<file path="config.mk">
export PLATFORM = asap7
export DESIGN_NAME = nbit_4to1_rr_mux
export DESIGN_NICKNAME = d
export VERILOG_FILES = /design/src/rtl/nbit_mux_pkg.sv /design/src/rtl/nbit_4to1_rr_mux_rr_arb_4.sv /design/src/rtl/nbit_4to1_rr_mux.sv
export SDC_FILE = /design/constraint.sdc
export NUM_CORES = 1
export LEC_CHECK = 0
export BUFFER_PORTS_ARGS = -buffer_cell BUFx2_ASAP7_75t_R
export CORE_AREA = 1 1 5.1 5.3
export CORNER = BC
export DETAILED_ROUTE_END_ITERATION = 12
export DIE_AREA = 0 0 6.1 6.3
export PLACE_DENSITY = 0.66
export SYNTH_ARGS = -nofsm -noshare
export SYNTH_HDL_FRONTEND = slang
export SYNTH_SLANG_ARGS = --single-unit
</file>
<file path="constraint.sdc">
# times in ps, capacitances in fF
create_clock -name clk -period 140 [get_ports clk]
set_input_delay 21 -clock clk [delete_from_list [all_inputs] [get_ports clk]]
set_output_delay 21 -clock clk [all_outputs]
set_load 2 [all_outputs]
</file>
<file path="src/rtl/nbit_mux_pkg.sv">
`default_nettype none
// +------------------------------------------------------------------------+
// | Package : nbit_mux_pkg                                                 |
// | Shared types and constants for the 4-to-1 round-robin stream mux.     |
// | Revision: 1.0 - initial release                                        |
// +------------------------------------------------------------------------+
package nbit_mux_pkg;

    localparam int NUM_CH = 4;

    typedef logic [1:0] ch_sel_t;

    localparam ch_sel_t RST_LAST_GRANT = 2'd3;

    typedef enum logic [0:0] {
        SLOT_EMPTY = 1'b0,
        SLOT_FULL  = 1'b1
    } slot_state_t;

endpackage
`default_nettype wire

</file>
<file path="src/rtl/nbit_4to1_rr_mux_rr_arb_4.sv">
`default_nettype none
// +------------------------------------------------------------------------+
// | Module  : rr_arb_4                                                     |
// | Combinational 4-way arbiter; RR_ARB_EN selects round-robin, otherwise |
// | fixed priority 0 > 1 > 2 > 3.                                          |
// | Revision: 1.0 - initial release                                        |
// +------------------------------------------------------------------------+
module rr_arb_4
    import nbit_mux_pkg::*;
(
    input  logic [NUM_CH-1:0] req,
    input  ch_sel_t           last_grant,
    input  logic              enable,
    output logic [NUM_CH-1:0] gnt,
    output ch_sel_t           gnt_idx
);

    ch_sel_t idx;
    logic    found;

`ifndef RR_ARB_EN
    // Fixed priority never consults the pointer.
    logic w_unused_last_grant;
    assign w_unused_last_grant = ^last_grant;
`endif

    always_comb begin
        gnt     = '0;
        gnt_idx = '0;
        found   = 1'b0;
        idx     = '0;
        for (int k = 0; k < NUM_CH; k++) begin
`ifdef RR_ARB_EN
            idx = last_grant + ch_sel_t'(k + 1);
`else
            idx = ch_sel_t'(k);
`endif
            if (enable && !found && req[idx]) begin
                found       = 1'b1;
                gnt[idx]    = 1'b1;
                gnt_idx     = idx;
            end
        end
    end

endmodule
`default_nettype wire

</file>
<file path="src/rtl/nbit_4to1_rr_mux.sv">
`default_nettype none
// +------------------------------------------------------------------------+
// | Module  : nbit_4to1_rr_mux                                             |
// | Merges four valid/ready streams into one registered, channel-tagged   |
// | stream. Macro RR_ARB_EN enables round-robin arbitration.               |
// | Revision: 1.0 - initial release                                        |
// +------------------------------------------------------------------------+
module nbit_4to1_rr_mux
    import nbit_mux_pkg::*;
#(
    parameter int DATA_WIDTH = 2
) (
    input  logic                  clk,
    input  logic                  rst,
    input  logic [NUM_CH-1:0]     in_valid,
    output logic [NUM_CH-1:0]     in_ready,
    input  logic [DATA_WIDTH-1:0] din0,
    input  logic [DATA_WIDTH-1:0] din1,
    input  logic [DATA_WIDTH-1:0] din2,
    input  logic [DATA_WIDTH-1:0] din3,
    output logic                  out_valid,
    input  logic                  out_ready,
    output logic [DATA_WIDTH-1:0] dout,
    output logic [1:0]            sel_out
);

    slot_state_t           state_q, state_d;
    logic [DATA_WIDTH-1:0] dout_q, dout_d;
    ch_sel_t               sel_q, sel_d;
    ch_sel_t               last_grant_q, last_grant_d;

    logic [NUM_CH-1:0]     gnt;
    ch_sel_t               gnt_idx;
    logic                  slot_free;
    logic                  grant_en;
    logic [DATA_WIDTH-1:0] din_sel;

    // The slot may accept a new beat in the same cycle the held one drains.
    assign slot_free = (state_q == SLOT_EMPTY) || out_ready;
    assign grant_en  = slot_free && !rst;

    rr_arb_4 u_arb (
        .req        (in_valid),
        .last_grant (last_grant_q),
        .enable     (grant_en),
        .gnt        (gnt),
        .gnt_idx    (gnt_idx)
    );

    assign in_ready = gnt;

    always_comb begin
        case (gnt_idx)
            2'd0:    din_sel = din0;
            2'd1:    din_sel = din1;
            2'd2:    din_sel = din2;
            default: din_sel = din3;
        endcase
    end

    always_comb begin
        state_d      = state_q;
        dout_d       = dout_q;
        sel_d        = sel_q;
        last_grant_d = last_grant_q;
        if (|gnt) begin
            state_d      = SLOT_FULL;
            dout_d       = din_sel;
            sel_d        = gnt_idx;
            last_grant_d = gnt_idx;
        end else if ((state_q == SLOT_FULL) && out_ready) begin
            state_d = SLOT_EMPTY;
        end
    end

    always_ff @(posedge clk) begin
        if (rst) begin
            state_q      <= SLOT_EMPTY;
            dout_q       <= '0;
            sel_q        <= '0;
            last_grant_q <= RST_LAST_GRANT;
        end else begin
            state_q      <= state_d;
            dout_q       <= dout_d;
            sel_q        <= sel_d;
            last_grant_q <= last_grant_d;
        end
    end

    assign out_valid = (state_q == SLOT_FULL);
    assign dout      = dout_q;
    assign sel_out   = sel_q;

endmodule
`default_nettype wire

</file>
<file path="asap7_excerpts/config.mk">
# From asap7/config.mk (excerpt)
# The design's config.mk overrides what is set with ?=.
export DONT_USE_CELLS          = *x1p*_ASAP7* *xp*_ASAP7*
export DONT_USE_CELLS          += SDF* ICG*
export PLACE_DENSITY ?= 0.60
export MIN_ROUTING_LAYER       ?= M2
export MIN_CLK_ROUTING_LAYER   ?= M4
export MAX_ROUTING_LAYER       ?= M7
</file>
<file path="asap7_excerpts/tech.lef">
# From asap7/lef/asap7_tech_1x_201209.lef (excerpt)
LAYER M2
  TYPE ROUTING ;
  DIRECTION HORIZONTAL ;
  WIDTH 0.018 ;
  PITCH 0.045 0.036 ;
END M2
LAYER M3
  TYPE ROUTING ;
  DIRECTION VERTICAL ;
  PITCH 0.036 ;
  WIDTH 0.018 ;
END M3
LAYER M4
  TYPE ROUTING ;
  DIRECTION HORIZONTAL ;
  PITCH 0.048 ;
  WIDTH 0.024 ;
END M4
LAYER M5
  TYPE ROUTING ;
  DIRECTION VERTICAL ;
  PITCH 0.048 ;
  WIDTH 0.024 ;
END M5
LAYER M6
  TYPE ROUTING ;
  DIRECTION HORIZONTAL ;
  PITCH 0.064 ;
  WIDTH 0.032 ;
END M6
LAYER M7
  TYPE ROUTING ;
  DIRECTION VERTICAL ;
  PITCH 0.064 ;
  WIDTH 0.032 ;
  TYPE ROUTING ;
  DIRECTION VERTICAL ;
END M7
# From asap7/lef/asap7sc7p5t_28_R_1x_220121a.lef (excerpt)
SITE asap7sc7p5t
  CLASS CORE ;
  SIZE 0.054 BY 0.270 ;
END asap7sc7p5t
</file>
<file path="asap7_excerpts/setRC.tcl">
# From asap7/setRC.tcl (excerpt)
# kohm/um and fF/um, for estimates until the routed wires are extracted.
set_layer_rc -layer M2 -resistance 4.62311E-02 -capacitance 1.84542E-01
set_layer_rc -layer M3 -resistance 3.63251E-02 -capacitance 1.53955E-01
set_layer_rc -layer M4 -resistance 2.03083E-02 -capacitance 1.89434E-01
set_layer_rc -layer M5 -resistance 1.93005E-02 -capacitance 1.71593E-01
set_layer_rc -layer M6 -resistance 1.18619E-02 -capacitance 1.76146E-01
set_layer_rc -layer M7 -resistance 1.25311E-02 -capacitance 1.47030E-01
set_wire_rc -signal -resistance 3.23151E-02 -capacitance 1.73323E-01
set_wire_rc -clock -resistance 5.13971E-02 -capacitance 1.44549E-01
</file>
<file path="asap7_excerpts/cells.lib">
/* Excerpt of the cell library that the flow read, with its values unchanged. Cells: for some kinds
   of gate, the type with the most instances after synthesis of the first run. Some cells of the
   worst setup path after layout of the first run are included. Some of that path's arcs have their
   delay table, with only the index points near the path's slews and loads. The other tables are
   samples, cut to their first index points. All files have the units and conditions of the first.
   Other cells, attributes and tables are omitted. */
/* asap7/lib/NLDM/asap7sc7p5t_INVBUF_RVT_FF_nldm_220122.lib.gz */
library (asap7sc7p5t_INVBUF_RVT_FF_nldm_211120) {
  delay_model : table_lookup;
  capacitive_load_unit (1,ff);
  leakage_power_unit : "1pW";
  time_unit : "1ps";
  voltage_unit : "1V";
  nom_temperature : 0;
  nom_voltage : 0.77;
  operating_conditions (PVT_0P77V_0C) {
    process : 1;
    temperature : 0;
    voltage : 0.77;
  }
  lu_table_template (delay_template_7x7_x1) {
    variable_1 : input_net_transition;
    variable_2 : total_output_net_capacitance;
  }
  power_lut_template (power_template_7x7_x1) {
    variable_1 : input_transition_time;
    variable_2 : total_output_net_capacitance;
  }
  cell (BUFx3_ASAP7_75t_R) {
    area : 0.08748;
    pin (Y) {
      direction : output;
      function : "A";
      max_capacitance : 92.16;
      timing () {
        related_pin : "A";
        timing_sense : positive_unate;
        timing_type : combinational;
        cell_rise (delay_template_7x7_x1) {
          index_1 ("5, 10");
          index_2 ("1.44, 2.88, 5.76");
          values ( \
            "11.5991, 13.2707, 16.1685", \
            "13.1278, 14.7776, 17.6644" \
          );
        }
      }
    }
    pin (A) {
      direction : input;
      capacitance : 0.693513;
    }
  }
  cell (INVx1_ASAP7_75t_R) {
    area : 0.04374;
    leakage_power () {
      value : 32.6162;
    }
    pin (Y) {
      direction : output;
      function : "!A";
      max_capacitance : 46.08;
      internal_power () {
        related_pin : "A";
        rise_power (power_template_7x7_x1) {
          index_1 ("5, 10");
          index_2 ("0.72, 1.44");
          values ( \
            "0.156114, 0.160783", \
            "0.150311, 0.153121" \
          );
        }
      }
    }
    pin (A) {
      direction : input;
      capacitance : 0.683716;
    }
  }
}
/* asap7/lib/NLDM/asap7sc7p5t_OA_RVT_FF_nldm_211120.lib.gz */
library (asap7sc7p5t_OA_RVT_FF_nldm_211120) {
  cell (OA211x2_ASAP7_75t_R) {
    area : 0.11664;
    leakage_power () {
      value : 109.87;
    }
    pin (Y) {
      direction : output;
      function : "(A1 * B * C) + (A2 * B * C)";
      max_capacitance : 92.16;
    }
    pin (A1) {
      direction : input;
      capacitance : 0.541166;
    }
    pin (A2) {
      direction : input;
      capacitance : 0.570419;
    }
    pin (B) {
      direction : input;
      capacitance : 0.437017;
    }
    pin (C) {
      direction : input;
      capacitance : 0.447261;
    }
  }
}
/* asap7/lib/NLDM/asap7sc7p5t_SIMPLE_RVT_FF_nldm_211120.lib.gz */
library (asap7sc7p5t_SIMPLE_RVT_FF_nldm_250407) {
  lu_table_template (delay_template_7x7) {
    variable_1 : input_net_transition;
    variable_2 : total_output_net_capacitance;
  }
  cell (AND3x1_ASAP7_75t_R) {
    area : 0.08748;
    cell_leakage_power : 64.4823;
    leakage_power () {
      value : 64.4823;
    }
    pin (Y) {
      direction : output;
      function : "(A * B * C)";
      max_capacitance : 46.08;
    }
    pin (A) {
      direction : input;
      capacitance : 0.653322;
    }
    pin (B) {
      direction : input;
      capacitance : 0.612447;
    }
    pin (C) {
      direction : input;
      capacitance : 0.645417;
    }
  }
  cell (AND4x2_ASAP7_75t_R) {
    area : 0.11664;
    pin (Y) {
      direction : output;
      function : "(A * B * C * D)";
      max_capacitance : 92.16;
      timing () {
        related_pin : "A";
        timing_sense : positive_unate;
        timing_type : combinational;
        cell_rise (delay_template_7x7) {
          index_1 ("20, 40");
          index_2 ("1.44, 2.88");
          values ( \
            "27.6553, 30.9214", \
            "32.4996, 35.8135" \
          );
        }
      }
    }
    pin (A) {
      direction : input;
      capacitance : 0.656848;
    }
    pin (B) {
      direction : input;
      capacitance : 0.613642;
    }
    pin (C) {
      direction : input;
      capacitance : 0.611367;
    }
    pin (D) {
      direction : input;
      capacitance : 0.629098;
    }
  }
  cell (NOR2x1_ASAP7_75t_R) {
    area : 0.08748;
    pin (Y) {
      direction : output;
      function : "(!A * !B)";
      max_capacitance : 46.08;
      timing () {
        related_pin : "A";
        timing_sense : negative_unate;
        timing_type : combinational;
        cell_fall (delay_template_7x7) {
          index_1 ("10, 20, 40");
          index_2 ("1.44, 2.88, 5.76, 11.52");
          values ( \
            "10.2766, 13.7406, 20.5226, 33.9263", \
            "13.0528, 16.8839, 23.7075, 37.1277", \
            "16.8677, 21.8466, 29.9675, 43.6113" \
          );
        }
      }
    }
    pin (A) {
      direction : input;
      capacitance : 1.08944;
    }
    pin (B) {
      direction : input;
      capacitance : 1.10419;
    }
  }
  cell (NOR2x2_ASAP7_75t_R) {
    area : 0.1458;
    pin (Y) {
      direction : output;
      function : "(!A * !B)";
      max_capacitance : 92.16;
      timing () {
        related_pin : "B";
        timing_sense : negative_unate;
        timing_type : combinational;
        cell_rise (delay_template_7x7) {
          index_1 ("10, 20, 40");
          index_2 ("2.88, 5.76, 11.52");
          values ( \
            "9.57951, 13.4041, 20.9057", \
            "12.0381, 16.54, 24.08", \
            "15.2468, 21.14, 30.3126" \
          );
        }
      }
    }
    pin (A) {
      direction : input;
      capacitance : 2.10831;
    }
    pin (B) {
      direction : input;
      capacitance : 2.22658;
    }
  }
}
/* asap7/lib/NLDM/asap7sc7p5t_SEQ_RVT_FF_nldm_220123.lib */
library (asap7sc7p5t_SEQ_RVT_FF_nldm_220123) {
  lu_table_template (delay_template_7x7) {
    variable_1 : input_net_transition;
    variable_2 : total_output_net_capacitance;
  }
  power_lut_template (passive_power_template_7x1) {
    variable_1 : input_transition_time;
  }
  cell (DFFHQNx1_ASAP7_75t_R) {
    area : 0.2916;
    leakage_power () {
      value : 150.698;
    }
    pin (QN) {
      direction : output;
      function : "IQN";
      max_capacitance : 46.08;
      timing () {
        related_pin : "CLK";
        timing_sense : non_unate;
        timing_type : rising_edge;
        cell_rise (delay_template_7x7) {
          index_1 ("5, 10");
          index_2 ("0.72, 1.44, 2.88");
          values ( \
            "33.7549, 37.0862, 42.5329", \
            "35.3278, 38.6193, 44.0722" \
          );
        }
      }
    }
    pin (CLK) {
      direction : input;
      capacitance : 0.52201;
      internal_power () {
        when : "(!D * !QN)";
        fall_power (passive_power_template_7x1) {
          index_1 ("5, 10");
          values ( \
            "0.729938, 0.724046" \
          );
        }
      }
    }
    pin (D) {
      direction : input;
      capacitance : 0.62135;
    }
    ff (IQN,IQNN) {
      clocked_on : "CLK";
      next_state : "!D";
    }
  }
}
</file>
## Use of the excerpt's cells after synthesis of the first run

Cells by type:

| cell | count | area of all instances (sq um) |
|---|---|---|
| INVx1 | 9 | 0.394 |
| DFFHQNx1 | 5 | 1.458 |
| AND3x1 | 4 | 0.350 |
| OA211x2 | 3 | 0.350 |
| NOR2x1 | 3 | 0.262 |
| NOR2x2 | 2 | 0.292 |
| AND4x2 | 2 | 0.233 |
| other types (13) | 21 | 2.187 |
| all cells | 49 | 5.526 |

## Slew, load and delay along the final worst setup path of the first run

Loads are pin plus wire capacitance. Wire resistance can move a delay away from a plain table lookup.

| start of the path | value |
|---|---|
| path kind | flip-flop to output port |
| launch clock arrival | 26.0 ps |

Arc by arc:

| cell | arc | edge in and out | wire delay to the input (ps) | input slew (ps) | load capacitance (fF) | cell delay (ps) | output arrival (ps) |
|---|---|---|---|---|---|---|---|
| DFFHQNx1 | CLK -> QN | rise -> rise | 0.0 | 9.2 | 1.85 | 39.9 | 65.9 |
| NOR2x1 | A -> Y | rise -> fall | 0.1 | 19.9 | 3.87 | 19.0 | 85.0 |
| NOR2x2 | B -> Y | fall -> rise | 0.5 | 25.6 | 4.87 | 16.2 | 101.6 |
| AND4x2 | A -> Y | rise -> rise | 0.4 | 22.3 | 0.75 | 26.6 | 128.7 |
| BUFx3 | A -> Y | rise -> rise | 0.0 | 9.5 | 2.21 | 13.8 | 142.5 |

| at the end point | value |
|---|---|
| arrival time | 142.7 ps |
| data required time | 119.0 ps |
| path slack | -23.7 ps |

==> summary.md, run 1 <==
| Metric | Value |
|---|---|
| First-pass GRT wire length | approximately 240 um |
| Slowest cell delay on critical path | 40 ps |
| DRT M2 WL | roughly 53 um |
| Xor and xnor area share after synthesis | 0% |
| Crit path depth | 4 |
| H-tree depth | 1 |
| Die Y | 6.30 um |
| Critical path, cell by cell | NOR2x1, NOR2x2, AND4x2, BUFx3 |
| Most Used Layer, Global Route | M2 |
| DP Wirelength | roughly 110 um |
| Area fraction in compound gates after synthesis | 24.3% |
| Pre-CTS WS | -6.69 ps |
| DR WL M3 | just over 60 um |
| CP arrival | roughly 140 ps |
| Measured slew at the worst slew-check pin | 27.3 ps |
| Clk slew on worst S/H paths | 9 ps |
| Routability cong. | ~0.47 |
| Post-Syn Area | about 5.5 um^2 |
| Final setup fails | 6 |
| CP max stage cell | DFFHQNx1 |
| Failing checks | setup timing |
| CP Launch Type | flip-flop |
| PwrDens | 19800 nW/um^2 |
| Share of cells above drive strength 1 | 65.9% |
| MaxCap Viol Count | 0 |
| TNS Setup | -85.2 ps |
| Outcome | complete, but fails checks |
| Top post-synthesis cells by area | DFFHQNx1 (26%), INVx1 (7.1%), AND3x1 (6.3%) |
| Crit path max fanout | 7 |
| Number of distinct library cells after synthesis | 20 |
| Core Box Area | ~16 um^2 |
| I/O pin cnt | 24 |
| Non-filler cells, final | between 100 and 150 |
| Adder-cell area share of the yosys netlist | 0% |
| Simple-gate share of the synthesized area | 40.9% |
| Inst Count DP | 107 |
| R2R Path End | dout[0] |
| Die W | 6.10 um |
| Tmin final | between 150 and 200 ps |
| Drt total wl | 142 um |
| DRC violations left | 0 |
| Hold buffer count at CTS | 0 |
| Worst skew pair latency | 26 ps |
| Area after DPL | roughly 8.6 um^2 |
| RSZ-0062 raised after global routing | true |
| Total number of vias | 571 |
| I/O Buffers | 23 |
| Flop2flop setup slack | -17 ps |
| Synth Instances | 49 |
| Die ar. | 38.4 um^2 |
| Worst min-delay path category | primary input to flip-flop |
| M2 Resource Use GR | a little under a tenth |
| Synth Net Count | 64 |
| Largest net degree at the start of global routing | 9 |
| WHS Path Cells | 2 |
| Maximum buffer depth of the clock tree | 2 |
| M4 WL | 15 um |
| GRT Total Usage | 4.97% |
| Initial core utilization | 33.7% |
| FP Rows | 15 |
| Slew headroom | 91.5% |
| Buffers plus inverters on the worst setup path | 1 |
| Clock Tree Root | BUFx2 |
| Hold WS | 9.46 ps |
| Design area | 9.35 um^2 |
| CTS tree | built |
| Drt first pass iters | 2 |
| Number of global-route vias before repair | 583 |
| Finished Core Util | 57.0% |
| Final Hold Viols | 0 |
| Largest family of logic cells by synthesized area | simple AND/OR/NAND/NOR gates |
| Critical Path RT | between 100 and 150 ps |
| FF-to-FF Start | out_valid |
| M3 Use GR | 9.11% |
| R2R depth | 5 |
| Largest area contributor in the netlist | DFFHQNx1 |
| Largest delay share family, worst path | simple AND/OR/NAND/NOR gates |
| Max IR drop VDD | 0.00483 V |
| Crit end category | primary output |
| Period utilization | 117% |
| DRT antenna net count | 0 |
| Layout overhead on the synthesized area | 69.1% |
| DRT iter0 DRCs | 8 |
| Sequential fraction of the synthesis area | 26.4% |
| Diodes inserted | 0 |
| Worst setup path startpoint | out_valid |
| CTS Buf Count | 3 |
| Most frequent cells in the layout | BUFx2 (23), BUFx3 (13), INVx1 (9) |
| Share of Yosys cell area claimed by the top area cell type | 26.4% |
| Worst setup path class | flip-flop to primary output |
| Layout Skew | 0.778 ps |
| Fillcell total | 106 |
| Final #Nets | 101 |
| Static Leak | 5.76 nW |
| Overall Power | ~0.18 mW |
| YS warnings | 1 |
| Max-slew violations | 0 |
| Post-Syn Area per Cell | 0.113 um^2 |
| Grt ovf | 0 |
| Sink Count | 5 |
| WL per Instance | 1.23 um |
| M4 Usage GRT | roughly 2.9% |
| Worst hold start | rst |
| Fmax | 6110 MHz |
| Commonest non-fill, non-tap cell in the layout | BUFx2 |
| Synth Register Bits | 5 |
| Final worst slack | -23.7 ps |
| Crit path to | in_ready[3] |
| Detailed-route vias per instance | 4.97 |
-- state kept, by name, summed over array words and instances, names as in the netlist --
register / cells
dout: 2
out_valid: 1
sel_out: 2
-- logic make-up (layout without fill, tap and decap cells) --
family	after synthesis	after routing
buffers and inverters	10	46
AO/OA/AOI/OAI	11	11
AND/OR/NAND/NOR	23	23
flip-flops	5	5
-- repair_timing --
action / CTS / global route
setup endpoints to repair: 6 / 5
pin swaps: 3 / 4
setup buffers: 3 / 1
gates resized for setup: 5 / 0
-- cells in the mapped netlist (all sizes together) --
cell / instances
AND2: 3
AND3: 4
AND4: 2
AND5: 1
AO21: 1
AO221: 1
AO33: 1
AOI21: 1
AOI211: 1
BUF: 1
DFFHQN: 5
INV: 9
NAND2: 3
NOR2: 5
OA21: 3
OA211: 3
OR2: 2
OR3: 1
OR4: 2
-- worst min path at each step --
stage | slack (ps) | end
floorplan | 34 | sel_out[1]
global placement | 36 | sel_out[1]
detailed placement | 36 | sel_out[1]
CTS | 9 | sel_out[1]
global route | 9 | sel_out[1]
finish | 9 | sel_out[1]
-- per-layer routing --
layer / share of wire, % / up-vias
M1: - / 244
M2: 37 / 283
M3: 44 / 32
M4: 11 / 12
M5: 7.7 / 0
M6: 0 / 0
M7: 0 / -
-- cell type report --
type,count,area [um^2],area share [%]
inverters,9,0.394,4.21
well taps,30,0.875,9.36
clock buffers,4,0.292,3.12
multi-input cells,34,3.66,39.2
flip-flops and latches,5,1.46,15.6
repair buffers,33,2.67,28.5
-- power breakdown --
group / total, mW / internal, mW / switching, mW
combinational: 0.0630 / 0.0348 / 0.0282
clock: 0.0606 / 0.0375 / 0.0232
sequential: 0.0611 / 0.0588 / 0.00222
total: 0.185 / 0.131 / 0.0536
(Power assumes the default switching activity.)
==> inputs of run 2 (changes only) <==
--- a/config.mk
+++ b/config.mk
@@ -11,6 +11,7 @@
 export DETAILED_ROUTE_END_ITERATION = 12
 export DIE_AREA = 0 0 6.1 6.3
 export PLACE_DENSITY = 0.66
+export SETUP_SLACK_MARGIN = 30.0
 export SYNTH_ARGS = -nofsm -noshare
 export SYNTH_HDL_FRONTEND = slang
 export SYNTH_SLANG_ARGS = --single-unit
==> run 2 against run 1 <==
The run still ends with setup timing unresolved. Critical path depth is the same. Die area stayed put. Global-route usage down 0.19 points. Cell count up 0.87%. Sequential share of layout area down 0.24 points. Fmax is 1.3% lower. Sequential power is essentially flat. Hold slack lost 1.4 ps. Combinational power grew 3.7%. Sequential cell count did not move. Core utilization grew 0.89 points. Routed wire length fell by 8.5%.
==> summary.md, run 2 (synthesis gave the netlist of run 1 again) <==
| Metric | Value |
|---|---|
| Slowest cell delay on critical path | 41 ps |
| Worst hold start | rst |
| DRT antenna net count | 0 |
| FF-to-FF Start | out_valid |
| Total number of vias | 559 |
| Inst Count DP | 108 |
| Sw Share | between 20% and 30% |
| Period utilization | 118% |
| Worst setup path class | flip-flop to primary output |
| Detailed-route vias per instance | 4.82 |
| Fillcell total | about 100 |
| Worst min-delay path category | primary input to flip-flop |
| Drt first pass iters | 2 |
| Failing checks | setup timing |
| H-tree depth | 1 |
| DRT iter0 DRCs | 10 |
| Sink Count | 5 |
| Initial core utilization | 33.7% |
| Max IR drop VDD | ~0.0053 V |
| Share of cells above drive strength 1 | 66.3% |
| Internal power | 0.133 mW |
| M2 Resource Use GR | under 10% |
| Die ar. | 38.4 um^2 |
| First-pass GRT wire length | 232 um |
| Most frequent cells in the layout | BUFx2 (19), BUFx3 (18), INVx1 (9) |
| M3 Use GR | 8.22% |
| WL per Instance | between 1 and 1.5 um |
| Layout overhead on the synthesized area | 71.8% |
| Area of the multi-input gates | approximately 3.7 um^2 |
| Max-slew violations | 0 |
| R2R Path End | dout[0] |
| RSZ-0062 raised after global routing | true |
| Buffers plus inverters on the worst setup path | 1 |
| Non-filler cells, final | 116 |
| Tmin final | 166 ps |
| Hold endpoint | sel_out[1] |
| Worst setup path startpoint | out_valid |
| CTS tree | built |
| PwrDens | 19700 nW/um^2 |
| Drt total wl | 130 um |
| Clock Tree Root | BUFx2 |
| Clock power frac | between 30% and 40% |
| Die W | 6.10 um |
| DRC violations left | 0 |
| Flop2flop setup slack | -4 ps |
| Worst skew pair latency | 26 ps |
| Static Leak | ~6.1 nW |
| Die Y | 6.30 um |
| Crit path depth | 4 |
| CP arrival | 145 ps |
| GRT Total Usage | 4.77% |
| Fmax | 6030 MHz |
| Largest delay share family, worst path | simple AND/OR/NAND/NOR gates |
| Crit end category | primary output |
| Core Box Area | 16.4 um^2 |
| FP Rows | 15 |
| CTS Buf Count | 3 |
| I/O Buffers | 23 |
| Combinational share of power | a little over a third |
| R2R depth | 4 |
| Outcome | complete, but fails checks |
| CP max stage cell | DFFHQNx1 |
| Grt ovf | 0 |
| TNS Setup | -86.1 ps |
| Clk slew on worst S/H paths | 9 ps |
| Number of global-route vias before repair | 589 |
| Final #Nets | 102 |
| Part of the power in registers | 32.6% |
| Routability cong. | 0.490 |
| Switching power | 0.0535 mW |
| Measured slew at the worst slew-check pin | 29.0 ps |
| Commonest non-fill, non-tap cell in the layout | BUFx2 |
| Layout Skew | roughly 0.74 ps |
| Slew headroom | 90.9% |
| WHS Path Cells | 2 |
| Maximum buffer depth of the clock tree | 2 |
| Final worst slack | -25.9 ps |
| DP Wirelength | 113 um |
| Final Hold Viols | 0 |
| Reg area | ~1.5 um^2 |
| Diodes inserted | 0 |
| Overall Power | 0.187 mW |
| Final setup fails | 6 |
| Most Used Layer, Global Route | M2 |
| Largest net degree at the start of global routing | 9 |
| I/O pin cnt | 24 |
| Critical Path RT | 119 ps |
| Critical path, cell by cell | NOR2x1, NOR2x2, AND4x2, BUFx3 |
| CP Launch Type | flip-flop |
| M4 Usage GRT | 1.72% |
| MaxCap Viol Count | 0 |
| Crit path max fanout | 7 |
[run 2: cell count changes in the layout (fill, tap and decap cells not counted), sizes merged]
cell  previous run  this run
BUF             37        38
[run 2: what timing repair did]
item,in CTS,in global routing
pin swaps,3,7
endpoints found under the setup margin,10,12
resized for setup,6,3
hold buffers,0,0
setup buffers,1,3
hold endpoints to repair,0,0
[run 2: worst register-to-register path, stage delays in order, from the launching register on]
cell and delay, ps:
DFFHQNx1 41, NOR2x1 20, OR4x1 32, OA211x2 27
OA211x2 22
[run 2: power groups by stage]
| stage | clock network (mW) | registers, mW | logic (mW) |
|---|---|---|---|
| after floorplan | 0 | 0.0621 | 0.0318 |
| after CTS | 0.0608 | 0.0609 | 0.0621 |
| after detailed placement | 0 | 0.0623 | 0.0588 |
| after global placement | 0 | 0.0623 | 0.0587 |
| final | 0.0606 | 0.0608 | 0.0653 |
| after global routing | 0.0646 | 0.0608 | 0.0683 |
[run 2: metal layers]
| layer | wire length (um) | up-vias |
|---|---|---|
| M7 | 0 | - |
| M6 | 0 | 0 |
| M5 | 13 | 0 |
| M4 | 13 | 13 |
| M3 | 53 | 31 |
| M2 | 49 | 269 |
| M1 | - | 246 |
[run 2: worst max-delay path by stage]
stage,to
detailed placement,dout[1]
floorplan,dout[1]
CTS,in_ready[3]
global placement,dout[0]
global route,in_ready[3]
finish,in_ready[3]
[run 2: layout make-up]
type                    count  share of cell area (%)
multi-input cells          34                    38.6
repair buffers             34                    29.6
flip-flops and latches      5                    15.4
well taps                  30                    9.22
inverters                   9                    4.15
clock buffers               4                    3.07
[run 2: metrics by stage]
step	utilization [%]	hold WS, ps	area (um^2)	setup slack (ps)
finish	57.9	8.06	9.49	-25.9
global route	57.9	8.12	9.49	-29.7
CTS	56.0	8.93	9.19	-26.8
detailed placement	52.9	35.5	8.68	-5.49
global placement	52.9	35.5	8.68	-6.03
floorplan	-	34.0	5.53	-2.54
==> inputs of run 3 (changes only) <==
--- a/config.mk
+++ b/config.mk
@@ -10,7 +10,8 @@
 export CORNER = BC
 export DETAILED_ROUTE_END_ITERATION = 12
 export DIE_AREA = 0 0 6.1 6.3
-export PLACE_DENSITY = 0.66
+export MAX_ROUTING_LAYER = M5
+export PLACE_DENSITY = 0.63
 export SETUP_SLACK_MARGIN = 30.0
 export SYNTH_ARGS = -nofsm -noshare
 export SYNTH_HDL_FRONTEND = slang
==> constraint.sdc (replaced) <==
# times in ps, capacitances in fF
create_clock -name clk -period 170 [get_ports clk]
set_input_delay 25.5 -clock clk [delete_from_list [all_inputs] [get_ports clk]]
set_output_delay 25.5 -clock clk [all_outputs]
set_load 2 [all_outputs]
==> run 3 against run 2 <==
The flow still finishes with violations (setup timing). Routed wire length decreased by 0.77%. Clock-buffer cell count unchanged. Setup slack improved by 26 ps. Hold slack improved by 4.5 ps. Critical path depth unchanged. Global-route usage increased by 1.5 points. First-iteration DRC count decreased by 30%. Via count decreased by 2.0%. Critical path type unchanged. Critical endpoint unchanged.
==> summary.md, run 3 (synthesis gave the netlist of run 1 again) <==
| Metric | Value |
|---|---|
| Largest delay share family, worst path | simple AND/OR/NAND/NOR gates |
| CP arrival | roughly 140 ps |
| Layout Skew | a little under 0.9 ps |
| Die Y | 6.30 um |
| Layout overhead on the synthesized area | 58.6% |
| Part of the power in registers | 34.4% |
| Hold WS | 12.5 ps |
| Drt total wl | approximately 130 um |
| First-pass GRT wire length | 230 um |
| Switching power | 0.0425 mW |
| Outcome | complete, but fails checks |
| RSZ-0062 raised after global routing | true |
| Most frequent cells in the layout | BUFx2 (23), INVx1 (9), BUFx3 (8) |
| WL per Instance | 1.18 um |
| DRT antenna net count | 0 |
| Area after DPL | 8.09 um^2 |
| GRT Total Usage | roughly 6.3% |
| Worst skew pair latency | approximately 26 ps |
| Max IR drop VDD | ~0.0044 V |
| Failing checks | setup timing |
| Clock power frac | 33.7% |
| I/O pin cnt | 24 |
| Diodes inserted | 0 |
| Drt first pass iters | 2 |
| FP Rows | 15 |
| Final worst slack | -0.297 ps |
| Final Hold Viols | 0 |
| Fmax | 5870 MHz |
| Grt ovf | 0 |
| Core Box Area | 16.4 um^2 |
| DRT iter0 DRCs | 7 |
| Design area | 8.76 um^2 |
| Initial core utilization | about a third |
| Worst min-delay path category | primary input to flip-flop |
| Die W | roughly 6.1 um |
| Largest net degree at the start of global routing | 8 |
| Maximum buffer depth of the clock tree | 2 |
| Detailed-route vias per instance | 5.03 |
| PwrDens | 16700 nW/um^2 |
| Die ar. | 38.4 um^2 |
| Sink Count | 5 |
| Measured slew at the worst slew-check pin | 28.4 ps |
| CTS Buf Count | 3 |
| Final setup fails | 1 |
| Pre-CTS WS | 14.0 ps |
| CP max stage cell | DFFHQNx1 |
| Max-slew violations | 0 |
| Slew headroom | between 90 and 100% |
| Worst setup path class | flip-flop to primary output |
| Clk slew on worst S/H paths | 9 ps |
| Number of global-route vias before repair | around 550 |
| Commonest non-fill, non-tap cell in the layout | BUFx2 |
| Crit path max fanout | 7 |
| Critical path, cell by cell | NOR2x1, NOR2x2, AND4x2, BUFx3 |
| Slowest cell delay on critical path | slightly above 40 ps |
| Critical Path RT | 145 ps |
| CP Launch Type | flip-flop |
| DP Wirelength | 108 um |
| Total number of vias | 548 |
| H-tree depth | 1 |
| Combinational share of power | 32.0% |
| Share of cells above drive strength 1 | 63.3% |
| DRC violations left | 0 |
| Overall Power | 0.147 mW |
| Routability cong. | 0.507 |
| Internal power | 0.104 mW |
| I/O Buffers | 23 |
| Crit end category | primary output |
| Static Leak | 5.22 nW |
| Period utilization | 100% |
| Clock Tree Root | BUFx2 |
| CTS tree | built |
| Final #Nets | 95 |
| Buffers plus inverters on the worst setup path | 1 |
| MaxCap Viol Count | 0 |
| Sw Share | 29.0% |
| Tmin final | between 150 and 200 ps |
[run 3: cell count changes in the layout (fill, tap and decap cells not counted), sizes merged]
cell and change:
BUF -7
[run 3: worst paths after layout]
kind	startpoint	endpoint	slack, ps	depth (start not counted)
hold reg to reg	sel_out[0]	sel_out[0]	41	1
hold / removal	rst	sel_out[1]	13	2
setup reg to reg	out_valid	dout[0]	22	4
setup / recovery	out_valid	in_ready[3]	-0.3	4
[run 3: power by group through the flow]
stage          Combinational [mW]  Sequential (mW)  Clock [mW]
6_report                   0.0469           0.0504      0.0494
5_1_grt                    0.0493           0.0505      0.0536
4_1_cts                    0.0453           0.0505      0.0502
3_5_place_dp               0.0434           0.0514           0
3_3_place_gp               0.0434           0.0514           0
2_1_floorplan              0.0262           0.0512           0
[run 3: routing by layer]
| layer | global-route usage (%) | wire (um) | share of wire [%] | vias up |
|---|---|---|---|---|
| M4 | 1.72 | 11 | 8.5 | 13 |
| M6 | - | 0 | 0 | 0 |
| M7 | - | 0 | 0 | - |
| M5 | 3.92 | 9 | 7.0 | 0 |
| M3 | 7.89 | 55 | 43 | 36 |
| M2 | 10.6 | 52 | 40 | 267 |
| M1 | - | - | - | 232 |
[run 3: area by class of cell]
cell class / count / area, um^2
Sequential cell: 5 / 1.46
Clock buffer: 4 / 0.292
Tap cell: 30 / 0.875
Multi-Input combinational cell: 34 / 3.66
Timing Repair Buffer: 27 / 2.08
Inverter: 9 / 0.394
Fill cell: 101 / 7.64
[run 3: worst reg2reg max path: stages (launching register included)]
cell	delay [ps]
DFFHQNx1	40
NOR2x1	20
OR4x1	34
OA211x2	28
OA211x2	22
[run 3: stage by stage]
| stage | setup TNS [ps] | instances | util, % |
|---|---|---|---|
| after floorplan | 0 | 49 | - |
| final | -0.297 | 109 | 53.4 |
| after CTS | -0.541 | 107 | 52.4 |
| after global placement | 0 | 102 | 49.3 |
| after global routing | -6.49 | 109 | 53.4 |
| after detailed placement | 0 | 102 | 49.3 |
[run 3: timing repair]
action	CTS	global route
resized for setup	5	0
hold buffers	0	0
endpoints found under the hold margin	0	0
setup buffers	1	2
setup endpoints to repair	6	7
pin swaps	4	6
